$ cat src/rtl/ccff_pkg.sv
// Shared types and constants for the configuration flip-flop bitstream loader.
package ccff_pkg;

  typedef enum logic [1:0] {
    ST_IDLE,
    ST_FETCH,
    ST_SHIFT,
    ST_DONE
  } loader_state_e;

  localparam logic [15:0] CCFF_CRC_POLY = 16'h1021;
  localparam logic [15:0] CCFF_CRC_INIT = 16'hFFFF;

endpackage

$ cat src/rtl/ccff_bitstream_loader_if.sv
// Byte-stream valid/ready port feeding the loader; master drives data, slave returns ready.
interface ccff_bitstream_loader_if #(
  parameter int DATA_W = 8
) ();

  logic [DATA_W-1:0] s_data;
  logic              s_valid;
  logic              s_ready;

  modport master (output s_data, output s_valid, input s_ready);
  modport slave  (input s_data, input s_valid, output s_ready);

endinterface

$ cat src/rtl/ccff_crc16.sv
// Bit-serial CRC-16-CCITT (MSB-first, no reflection, no final xor); clr loads the init value.
module ccff_crc16
  import ccff_pkg::*;
(
  input  logic        prog_clk,
  input  logic        prog_reset,
  input  logic        en,
  input  logic        clr,
  input  logic        din,
  output logic [15:0] crc
);

  logic [15:0] r_crc;
  logic        w_fb;

  assign w_fb = r_crc[15] ^ din;
  assign crc  = r_crc;

  always_ff @(posedge prog_clk) begin
    if (prog_reset) begin
      r_crc <= '0;
    end else if (clr) begin
      r_crc <= CCFF_CRC_INIT;
    end else if (en) begin
      r_crc <= {r_crc[14:0], 1'b0} ^ (w_fb ? CCFF_CRC_POLY : 16'h0000);
    end
  end

endmodule

$ cat src/rtl/ccff_bitstream_loader.sv
// Serializes a byte stream MSB-first into a CCFF chain for exactly CHAIN_LEN shift cycles.
// Optional readback signature of the displaced chain contents: `define CCFF_READBACK_CRC_EN.
module ccff_bitstream_loader
  import ccff_pkg::*;
#(
  parameter int CHAIN_LEN = 1024,
  parameter int DATA_W    = 8
) (
  input  logic                     prog_clk,
  input  logic                     prog_reset,
  input  logic                     start,
  input  logic                     abort,
  ccff_bitstream_loader_if.slave   s_bus,
  output logic                     ccff_head,
  output logic                     ccff_shift_en,
  input  logic                     ccff_tail,
  output logic                     busy,
  output logic                     done,
  output logic                     aborted,
  output logic [15:0]              crc
);

  localparam int CNT_W = $clog2(CHAIN_LEN + 1);
  localparam int NB_W  = $clog2(DATA_W + 1);
  localparam logic [CNT_W-1:0] LP_LAST_BIT = CNT_W'(CHAIN_LEN - 1);

  loader_state_e     r_state;
  logic [DATA_W-1:0] r_word;
  logic [NB_W-1:0]   r_nbits;
  logic [CNT_W-1:0]  r_bit_cnt;
  logic              r_ready;
  logic              r_head;
  logic              r_shift_en;
  logic              r_busy;
  logic              r_done;
  logic              r_aborted;
  logic              w_crc_clr;

  assign s_bus.s_ready = r_ready;
  assign ccff_head     = r_head;
  assign ccff_shift_en = r_shift_en;
  assign busy          = r_busy;
  assign done          = r_done;
  assign aborted       = r_aborted;
  assign w_crc_clr     = (r_state == ST_IDLE) && start;

  // NOTE: all state uses non-blocking assignments so every register samples pre-edge values.
  always_ff @(posedge prog_clk) begin
    if (prog_reset) begin
      r_state    <= ST_IDLE;
      r_word     <= '0;
      r_nbits    <= '0;
      r_bit_cnt  <= '0;
      r_ready    <= 1'b0;
      r_head     <= 1'b0;
      r_shift_en <= 1'b0;
      r_busy     <= 1'b0;
      r_done     <= 1'b0;
      r_aborted  <= 1'b0;
    end else begin
      r_shift_en <= 1'b0;
      r_done     <= 1'b0;
      r_aborted  <= 1'b0;
      if (abort && (r_state != ST_IDLE)) begin
        r_state   <= ST_IDLE;
        r_ready   <= 1'b0;
        r_busy    <= 1'b0;
        r_aborted <= 1'b1;
      end else begin
        case (r_state)
          ST_IDLE: begin
            if (start) begin
              r_state   <= ST_FETCH;
              r_bit_cnt <= '0;
              r_ready   <= 1'b1;
              r_busy    <= 1'b1;
            end
          end
          ST_FETCH: begin
            if (s_bus.s_valid) begin
              r_word  <= s_bus.s_data;
              r_nbits <= NB_W'(DATA_W);
              r_ready <= 1'b0;
              r_state <= ST_SHIFT;
            end
          end
          ST_SHIFT: begin
            r_head     <= r_word[DATA_W-1];
            r_shift_en <= 1'b1;
            r_word     <= r_word << 1;
            r_nbits    <= r_nbits - NB_W'(1);
            r_bit_cnt  <= r_bit_cnt + CNT_W'(1);
            // Chain length wins over word boundary: leftover low bits of the last word are dropped.
            if (r_bit_cnt == LP_LAST_BIT) begin
              r_state <= ST_DONE;
              r_busy  <= 1'b0;
            end else if (r_nbits == NB_W'(1)) begin
              r_state <= ST_FETCH;
              r_ready <= 1'b1;
            end
          end
          ST_DONE: begin
            r_done  <= 1'b1;
            r_state <= ST_IDLE;
          end
          default: r_state <= ST_IDLE;
        endcase
      end
    end
  end

`ifdef CCFF_READBACK_CRC_EN
  // Signature of the configuration being displaced: tail is sampled before each shift.
  ccff_crc16 u_crc (
    .prog_clk   (prog_clk),
    .prog_reset (prog_reset),
    .en         (r_shift_en),
    .clr        (w_crc_clr),
    .din        (ccff_tail),
    .crc        (crc)
  );
`else
  logic w_unused_tail;
  assign w_unused_tail = ccff_tail ^ w_crc_clr;
  assign crc           = '0;
`endif

endmodule

$ cat src/flat_wrapper.sv
// flat-port wrapper written by rule: the top's interface ports become plain ports
module ccff_bitstream_loader_flat import ccff_pkg::*;
#(
  parameter int CHAIN_LEN = 1024,
  parameter int DATA_W    = 8
)
  (prog_clk, prog_reset, start, abort, ccff_head, ccff_shift_en, ccff_tail, busy, done, aborted, crc, s_bus_s_data, s_bus_s_valid, s_bus_s_ready);
  ccff_bitstream_loader_if #(.DATA_W(DATA_W)) s_bus_i ();
  input  logic prog_clk;
  input  logic prog_reset;
  input  logic start;
  input  logic abort;
  output logic ccff_head;
  output logic ccff_shift_en;
  input  logic ccff_tail;
  output logic busy;
  output logic done;
  output logic aborted;
  output logic [15:0] crc;
  input wire logic [$bits(s_bus_i.s_data)-1:0] s_bus_s_data;
  input wire logic [$bits(s_bus_i.s_valid)-1:0] s_bus_s_valid;
  output wire logic [$bits(s_bus_i.s_ready)-1:0] s_bus_s_ready;
  assign s_bus_i.s_data = s_bus_s_data;
  assign s_bus_i.s_valid = s_bus_s_valid;
  assign s_bus_s_ready = s_bus_i.s_ready;
  ccff_bitstream_loader #(.CHAIN_LEN(CHAIN_LEN), .DATA_W(DATA_W)) u_core (.prog_clk(prog_clk), .prog_reset(prog_reset), .start(start), .abort(abort), .s_bus(s_bus_i), .ccff_head(ccff_head), .ccff_shift_en(ccff_shift_en), .ccff_tail(ccff_tail), .busy(busy), .done(done), .aborted(aborted), .crc(crc));
endmodule
$ cat config.mk
export PLATFORM = asap7
export DESIGN_NAME = ccff_bitstream_loader_flat
export DESIGN_NICKNAME = d
export VERILOG_FILES = /design/src/rtl/ccff_pkg.sv /design/src/rtl/ccff_bitstream_loader_if.sv /design/src/rtl/ccff_crc16.sv /design/src/rtl/ccff_bitstream_loader.sv /design/src/flat_wrapper.sv
export SDC_FILE = /design/constraint.sdc
export NUM_CORES = 1
export LEC_CHECK = 0
export BUFFER_PORTS_ARGS = -buffer_cell BUFx2_ASAP7_75t_R
export CORE_ASPECT_RATIO = 1.1
export CORE_MARGIN = 3
export CORE_UTILIZATION = 39
export CORNER = BC
export DETAILED_ROUTE_END_ITERATION = 8
export SLEW_MARGIN = 10
export SYNTH_ARGS = -nofsm -noshare
export SYNTH_HDL_FRONTEND = slang
export SYNTH_SLANG_ARGS = --single-unit
$ cat constraint.sdc
# times in ps, capacitances in fF
create_clock -name prog_clk -period 550 [get_ports prog_clk]
set_clock_uncertainty 15 [all_clocks]
set_input_delay 27.5 -clock prog_clk [delete_from_list [all_inputs] [get_ports prog_clk]]
set_output_delay 27.5 -clock prog_clk [all_outputs]
set_load 5 [all_outputs]
* Word level (Yosys, flattened, before mapping)
Cells that the tools add are included.
Operators by class: equal/unequal tests 11, $add $sub $neg 2, mux-type cells 21, reduce and logical (&&, ||, !) cells 13, bitwise logic cells 1
Operator list (count):
- 11-bit case mux with 2 select lines | 1
- 8-bit case mux with 2 select lines | 1
- 3-bit AND reduction | 4
- 11-bit by 1-bit adder with 11-bit output, second input constant | 1
- 11-bit by 10-bit == test with 1-bit output, second input constant | 1
- 11-bit two-way mux | 1
- 1-bit two-way mux | 8
- 2-bit two-way mux | 4
- 8-bit two-way mux | 1
- 2-bit case mux with 4 select lines | 1
- 4-bit case mux with 2 select lines | 1
- 2-bit inequality test, second input constant | 3
- 2-bit nonzero test | 3
- 5-bit AND reduction | 1
- 2-bit == test, second input constant | 2
- 4-bit by 1-bit == test with 1-bit output, second input constant | 1
- 4-bit two-way mux | 1
- 2-bit by 1-bit inequality test with 1-bit output, second input constant | 2
- 4-bit by 1-bit subtractor with 4-bit output, second input constant | 1
- 3-bit by 1-bit inequality test with 1-bit output, second input constant | 1
- 1-bit case mux with 3 select lines | 1
- 3-bit nonzero test | 1
- 2-bit by 1-bit == test with 1-bit output, second input constant | 1
- 2-bit logical NOT | 1
- 5 further kinds | 5
Word-level totals: logic and storage cells 58, bits of input ports 14, output and inout port bits 22, bits in registers 31

* Depth between registers and ports, before layout
Gate-level depths: netlist of run 1.
depth in word-level cells 4, depth in mapped cells 8

* Least setup slack after synthesis of run 1
OpenSTA, ideal clock, no wires.
path kind reg2reg, start register u_core.r_bit_cnt[0], end register u_core.r_state[1], required time 519.8 ps, period minus slack after synthesis 204.7 ps, stages on the path, launching flop included 6, path buffers 0, arrival 174.4 ps, library setup time 15.2 ps, slack 345.3 ps, cell sequence DFFHQNx1 OR4x2 OR3x2 OR5x1 OA21x2 AOI21x1
Between the ends: word-level cells in the longest chain between the ends 3, elaborated cells between the ends (all ways) 5, classes of those cells eq/ne (2); mux (2); reduce/logical (1)
RTL lines:
- start: declaration | RTL line ccff_bitstream_loader.sv:30 | logic [CNT_W-1:0] r_bit_cnt;
- start signal: assignment | RTL line ccff_bitstream_loader.sv:92 | r_bit_cnt <= r_bit_cnt + CNT_W'(1);
- 11-bit by 10-bit == test with 1-bit output * | RTL line ccff_bitstream_loader.sv:94 | if (r_bit_cnt == LP_LAST_BIT) begin
- 2-bit two-way mux / 3-bit by 1-bit inequality test with 1-bit output (equally long branches)
- 2-bit case mux with 4 select lines / 3-bit AND reduction (equally long branches)
- end signal: assignment | RTL line ccff_bitstream_loader.sv:73 | r_state <= ST_FETCH;
- end signal: assignment | RTL line ccff_bitstream_loader.sv:95 | r_state <= ST_DONE;
- end signal: assignment | RTL line ccff_bitstream_loader.sv:98 | r_state <= ST_FETCH;
- end: declaration | RTL line ccff_bitstream_loader.sv:27 | loader_state_e r_state;
Every way passes the cells marked *; elsewhere a longest branch is shown, timed or not. A chain may end at the register's enable or synchronous reset.

* Worst setup path in the final report of run 1
start register u_core.r_state[1], end register u_core.r_word[0]
Between the ends: word-level cells in the longest chain between the ends 4, elaborated cells between the ends (all ways) 9, classes of those cells eq/ne (3); mux (1); bitwise (1); reduce/logical (4)
RTL lines:
- start signal: assignment | RTL line ccff_bitstream_loader.sv:50 | r_state <= ST_IDLE;
- start signal: assignment | RTL line ccff_bitstream_loader.sv:65 | r_state <= ST_IDLE;
- start signal: assignment | RTL line ccff_bitstream_loader.sv:73
- parallel branches: the longest is 4 deep, another holds 3-bit AND reduction
- end signal: assignment | RTL line ccff_bitstream_loader.sv:81 | r_word <= s_bus.s_data;
- end signal: assignment | RTL line ccff_bitstream_loader.sv:90 | r_word <= r_word << 1;
- end: declaration | RTL line ccff_bitstream_loader.sv:28 | logic [DATA_W-1:0] r_word;
Parallel ways; which one is timed is not known.

==> flow_summary.toml, run 1 <==
[grt]
grt-ovfl-total = 0
grt_pass1_vias = 1436
grt_max_degree = 20
gr-usage-all-layers_pct = 2.882
grt_pass1_wl_um = 687

[sta]
worst_pin_slew_ps = 110.0
timing.final.crit_period_ps = 254.9
slew_headroom_pct = 65.63
hold_viol = 0
period_share_pct = 46.34
max_freq_mhz = 3923
slew_violations = 0
rsz0062_at_grt = "false"
holdWs_ps = 2.593
fin_setup_tns_ps = 0
setup_viol = 0
worst_slack_ps = 295.1

[placement]
dp_hpwl_um = 335.6
io_buffers = 18
pre_cts_ws_ps = 289.8
gp_congestion = 0.5123

[routing]
vias_per_cell = 5.667
routedWlPerCell_um = 1.637
drt_iter0_drc = 30
ant_nets = 0
drc = 0
drt_wl_total_um = 442
dr.pass1.iters = 3
num_vias = 1530

[clocking]
numCtsBuffers = 5
cts.sinks = 31
cts_resized = 0
cts_tree = "built"
cts_max_level = 2
insertion_delay_ps = 38
root_buffer = "BUFx2"
clock_path_buffers = 2
cts.clk_slew.worst_paths_ps = 24
cts_setup_buffers = 0

[setup_path]
critPathArrivalTime_ps = 271
crit_start = "u_core.r_state[1]"
crit-reg2reg-launch = "u_core.r_state[1]"
crit_path_end_kind = "register"
criticalPathCategory = "register to register"
start_kind = "register"
required_ps = 566
cp_max_fo = 19

[min_path]
min_path_type = "input pin to register"
worstHoldStart = "abort"

[synth]
async_flop_share_pct = 0
seq_area_frac_synth_pct = 38.53
ys_types = 32
syn_inst = 193
syn_avg_cell_area_um2 = 0.1215
yosys_register_bits = 31
synthFlopType = "DFFHQNx1"
syn-cell-area_um2 = 23.46
synth_warnings = 1

[final_layout]
antenna_cells = 0
area_delta_synth_final_pct = 11.50
nFillCells = 312
layout-drive-gt1-share_pct = 30.19
nNetsFinal = 225

[floorplan]
chipHeight_um = 14.13
pin_count = 36
dieWidth_um = 13.39
row_count = 29
initial_core_util_pct = 40.80
die_area_um2 = 189.3
core-area_um2 = 57.50

[power]
total_power_uw = 208.9
power.density_mw_per_mm2 = 7985
cellLeakagePower_uw = 0.01498
peakVddDrop_mv = 1.577

[status]
status = "complete, no violations"

[run]
max-cap-violations = 0
[worst paths after layout]
| path | end | slack [ps] | depth (start not counted) |
|---|---|---|---|
| worst max register to register | u_core.r_word[0] | 295 | 5 |
| worst min register to register | u_core.r_bit_cnt[6] | 29 | 1 |
| worst min-delay path | u_core.aborted | 3 | 3 |
| worst max-delay path | u_core.r_word[0] | 295 | 5 |
[worst max-delay path: stages (launching register included)]
cell,delay [ps]
DFFHQNx1,64
INVx2,21
NAND2x2,34
AO21x1,64
AO32x1,33
AND2x2,15
[layout by cell type, fill, tap and decap left out]
cell type,count
AOI21x1,2
NAND2x1,17
AND3x1,11
NOR2x1,13
AOI211x1,2
OA211x2,10
INVx3,1
BUFx4f,1
TIELOx1,16
OR3x4,1
OR3x1,7
XNOR2x2,2
AND2x2,7
AO32x1,2
XOR2x2,1
OR5x1,1
OR4x1,3
OR4x2,2
OR2x4,1
DFFHQNx1,31
OR3x2,1
AND4x1,4
XNOR2x1,1
OAI21x1,2
OA21x2,5
NAND2x2,1
AO21x1,16
BUFx12,1
INVx2,1
BUFx2,26
OA22x2,1
INVx1,20
OR2x2,2
[metrics by stage]
step / area (um^2) / util [%] / instances
floorplan: 24.12 / - / 208
global placement: 25.15 / 43.74 / 259
detailed placement: 25.15 / 43.74 / 259
CTS: 26.16 / 45.49 / 270
global route: 26.16 / 45.49 / 270
finish: 26.16 / 45.49 / 270
[power breakdown]
part           internal (uW)  leakage (uW)  switching (uW)
Sequential              94.6       0.00509            6.54
Combinational           19.9       0.00931            26.6
Clock                   29.8      0.000582            31.4
[area by class of cell]
| class | count | area, um^2 | share of cell area, % |
|---|---|---|---|
| tie | 16 | 0.6998 | 2.676 |
| multi-input combinational | 115 | 11.47 | 43.87 |
| tap | 58 | 1.691 | 6.466 |
| clock inverter | 1 | 0.07290 | 0.2787 |
| sequential | 31 | 9.040 | 34.56 |
| timing repair buffer | 21 | 1.531 | 5.853 |
| inverter | 21 | 0.9331 | 3.567 |
| clock buffer | 7 | 0.7144 | 2.731 |
[Yosys cell counts (2+ instances only)]
cell      count  area, um^2
AND2x2        7      0.6124
AND3x1       11      0.9623
AND4x1        4      0.4082
AO21x1       16       1.400
AO32x1        2      0.2333
AOI211x1      2      0.3499
AOI21x1       2      0.2333
BUFx2        21       1.531
BUFx4f        3      0.3499
DFFHQNx1     31       9.040
INVx1        20      0.8748
NAND2x1      17       1.487
NOR2x1       13       1.137
OA211x2      10       1.166
OA21x2        5      0.5103
OAI21x1       2      0.2333
OR2x2         2      0.1750
OR3x1         7      0.6124
OR4x1         3      0.3062
OR4x2         2      0.2333
XNOR2x2       2      0.3208
[flip-flops by register name, indices dropped and copies added, names as in the netlist]
| signal | count |
|---|---|
| u_core.aborted | 1 |
| u_core.busy | 1 |
| u_core.ccff_head | 1 |
| u_core.done | 1 |
| u_core.r_state | 2 |
| u_core.s_bus.s_ready | 1 |
| u_core.r_bit_cnt | 11 |
| u_core.ccff_shift_en | 1 |
| u_core.r_word | 8 |
| u_core.r_nbits | 4 |
[logic make-up after synthesis]
group | share of synthesized area [%]
AOI/OAI and AO/OA | 18.21
other | 0.1865
and+or+nand+nor | 27.91
buffers and inverters | 12.37
DFF | 38.53
xor gates and xnor gates | 2.797
[routing by layer]
| metal | wire, um | track usage, % | share of wire (%) |
|---|---|---|---|
| M6 | 0 | 0 | 0 |
| M5 | 33 | 1.654 | 7.5 |
| M7 | 0 | 0 | 0 |
| M4 | 52 | 2.054 | 12 |
| M3 | 180 | 4.750 | 41 |
| M2 | 176 | 5.840 | 40 |
[repair_timing]
item | in CTS | in global routing
hold buffers | 3 | 0
endpoints found under the setup margin | 0 | 0
endpoints found under the hold margin | 6 | 0
Power figures use the tool's default switching activity.
==> run 2: changes to the inputs <==
==> constraint.sdc (replaced) <==
# times in ps, capacitances in fF
create_clock -name prog_clk -period 210 [get_ports prog_clk]
set_clock_uncertainty 15 [all_clocks]
set_input_delay 10.5 -clock prog_clk [delete_from_list [all_inputs] [get_ports prog_clk]]
set_output_delay 10.5 -clock prog_clk [all_outputs]
set_load 5 [all_outputs]
==> run 2 against run 1 <==
Net effect:
- count of clock-buffer cells in the layout up 1
- worst setup slack worse by 280 ps
- cell count up 10%
- critical endpoint is now u_core.r_bit_cnt[5]
- final area up 8.3%
- largest power group unchanged
- highest routed layer unchanged
- power rose to 2.6 times the previous value
==> flow_summary.toml, run 2 (synthesis results as in run 1) <==
[status]
status = "complete, no violations"

[clocking]
cts_max_level = 2
cts.sinks = 31
numCtsBuffers = 5
root_buffer = "BUFx2"
insertion_delay_ps = 37
cts_resized = 0
cts_tree = "built"
clock_path_buffers = 2
cts.clk_slew.worst_paths_ps = 22
cts_setup_buffers = 0

[setup_path]
slowest_delay_ps = 52
crit_path_top_delay_cell = "DFFHQNx1"
criticalPathCategory = "register to register"
crit_path_end_kind = "register"
start_kind = "register"
path_cells = "OR2x2, AO21x1, OR3x1, XOR2x2, AND2x2"
cp_max_fo = 9
crit-reg2reg-launch = "u_core.r_state[1]"
rr_worst_depth = 5
reg2reg_to = "u_core.r_bit_cnt[5]"
required_ps = 227
critPathArrivalTime_ps = 213
r2r_slack_ps = 14

[final_layout]
area_delta_synth_final_pct = 20.76
largest_reg_flops = 11
most-common-layout-cells = "BUFx2 (42), DFFHQNx1 (31), INVx1 (20)"
layout-drive-gt1-share_pct = 38.33
nNetsFinal = 253
antenna_cells = 0
final_common_cell = "BUFx2"
top_regs = "u_core.r_bit_cnt x11, u_core.r_word x8, u_core.r_nbits x4"
design_area_um2 = 28.33
largest_register = "u_core.r_bit_cnt"

[floorplan]
pin_count = 36
initial_core_util_pct = 40.80
dieWidth_um = 13.39
row_count = 29
die_area_um2 = 189.3
chipHeight_um = 14.13
core-area_um2 = 57.50

[grt]
grt_pass1_vias = 1521
grt_pass1_wl_um = 707
grt-ovfl-total = 0
grt_max_degree = 20
gr-usage-all-layers_pct = 2.947

[routing]
m4_length_um = 49
vias_per_cell = 5.326
drc = 0
routedWlPerCell_um = 1.497
dr.pass1.iters = 2
wl_m3_um = 176
drt_wl_total_um = 446
drt_iter0_drc = 34
wl_m2_um = 189
num_vias = 1587
ant_nets = 0

[sta]
rsz0062_at_grt = "false"
worst_pin_slew_ps = 54.73
worst_slack_ps = 13.52
slew_violations = 0
setup_viol = 0
max_freq_mhz = 5089
timing.final.crit_period_ps = 196.5
fin_setup_tns_ps = 0
slew_headroom_pct = 82.90
hold_viol = 0
holdWs_ps = 1.226
period_share_pct = 93.56

[placement]
gp_congestion = 0.4927
io_buffers = 18
pre_cts_ws_ps = 11.09
dp_hpwl_um = 351.4
placed_area_um2 = 26.35

[min_path]
worstHoldStart = "s_bus_s_valid"
whs_path_depth = 5
min_path_type = "input pin to register"
whs_endpoint = "u_core.r_state[0]"

[power]
cellLeakagePower_uw = 0.01743
power.density_mw_per_mm2 = 19150
peakVddDrop_mv = 3.180

[run]
max-cap-violations = 0
[run 2: worst max path at each step]
stage	startpoint	to	cells past startpoint
floorplan	u_core.r_bit_cnt[0]	u_core.r_state[1]	5
global placement	u_core.r_state[1]	u_core.r_bit_cnt[5]	5
detailed placement	u_core.r_state[1]	u_core.r_bit_cnt[5]	5
CTS	u_core.r_state[1]	u_core.r_bit_cnt[5]	5
global route	u_core.r_state[1]	u_core.r_bit_cnt[5]	5
finish	u_core.r_state[1]	u_core.r_bit_cnt[5]	5
[run 2: layout make-up]
class	count	area [um^2]
fillers	322	29.17
clock buffers	8	0.6707
multi-input cells	115	11.47
repair buffers	49	3.820
inverters	21	0.9331
flip-flops and latches	31	9.040
tie cells	16	0.6998
well taps	58	1.691
[run 2: routing by layer]
layer	share of wire, %	up-vias	track usage [%]
M1	-	703	-
M2	42	801	6.199
M3	39	63	4.862
M4	11	20	2.033
M5	7.0	0	1.482
M6	0	0	0
M7	0	-	0
[run 2: where the power goes]
group | internal, uW | switching (uW)
registers | 248 | 11.1
logic | 66.1 | 80.0
clock network | 60.8 | 76.6
[run 2: worst max-delay path, delay by kind of cell (launching register included)]
family          cells  cell delay, ps
compound gates      1              32
xor+xnor            1              25
flops               1              52
simple gates        3              65
[run 2: repair_timing]
item / 4_1_cts / 5_1_grt
hold endpoints to repair: 20 / 0
setup endpoints to repair: 0 / 0
hold buffers: 18 / 0
[run 2: through the flow]
step / power [uW] / instances / utilization [%]
after floorplan: 389.4 / 208 / -
after global placement: 407.1 / 272 / 45.82
after detailed placement: 407.2 / 272 / 45.82
after CTS: 545.7 / 298 / 49.26
after global routing: 561.2 / 298 / 49.26
final: 542.6 / 298 / 49.26
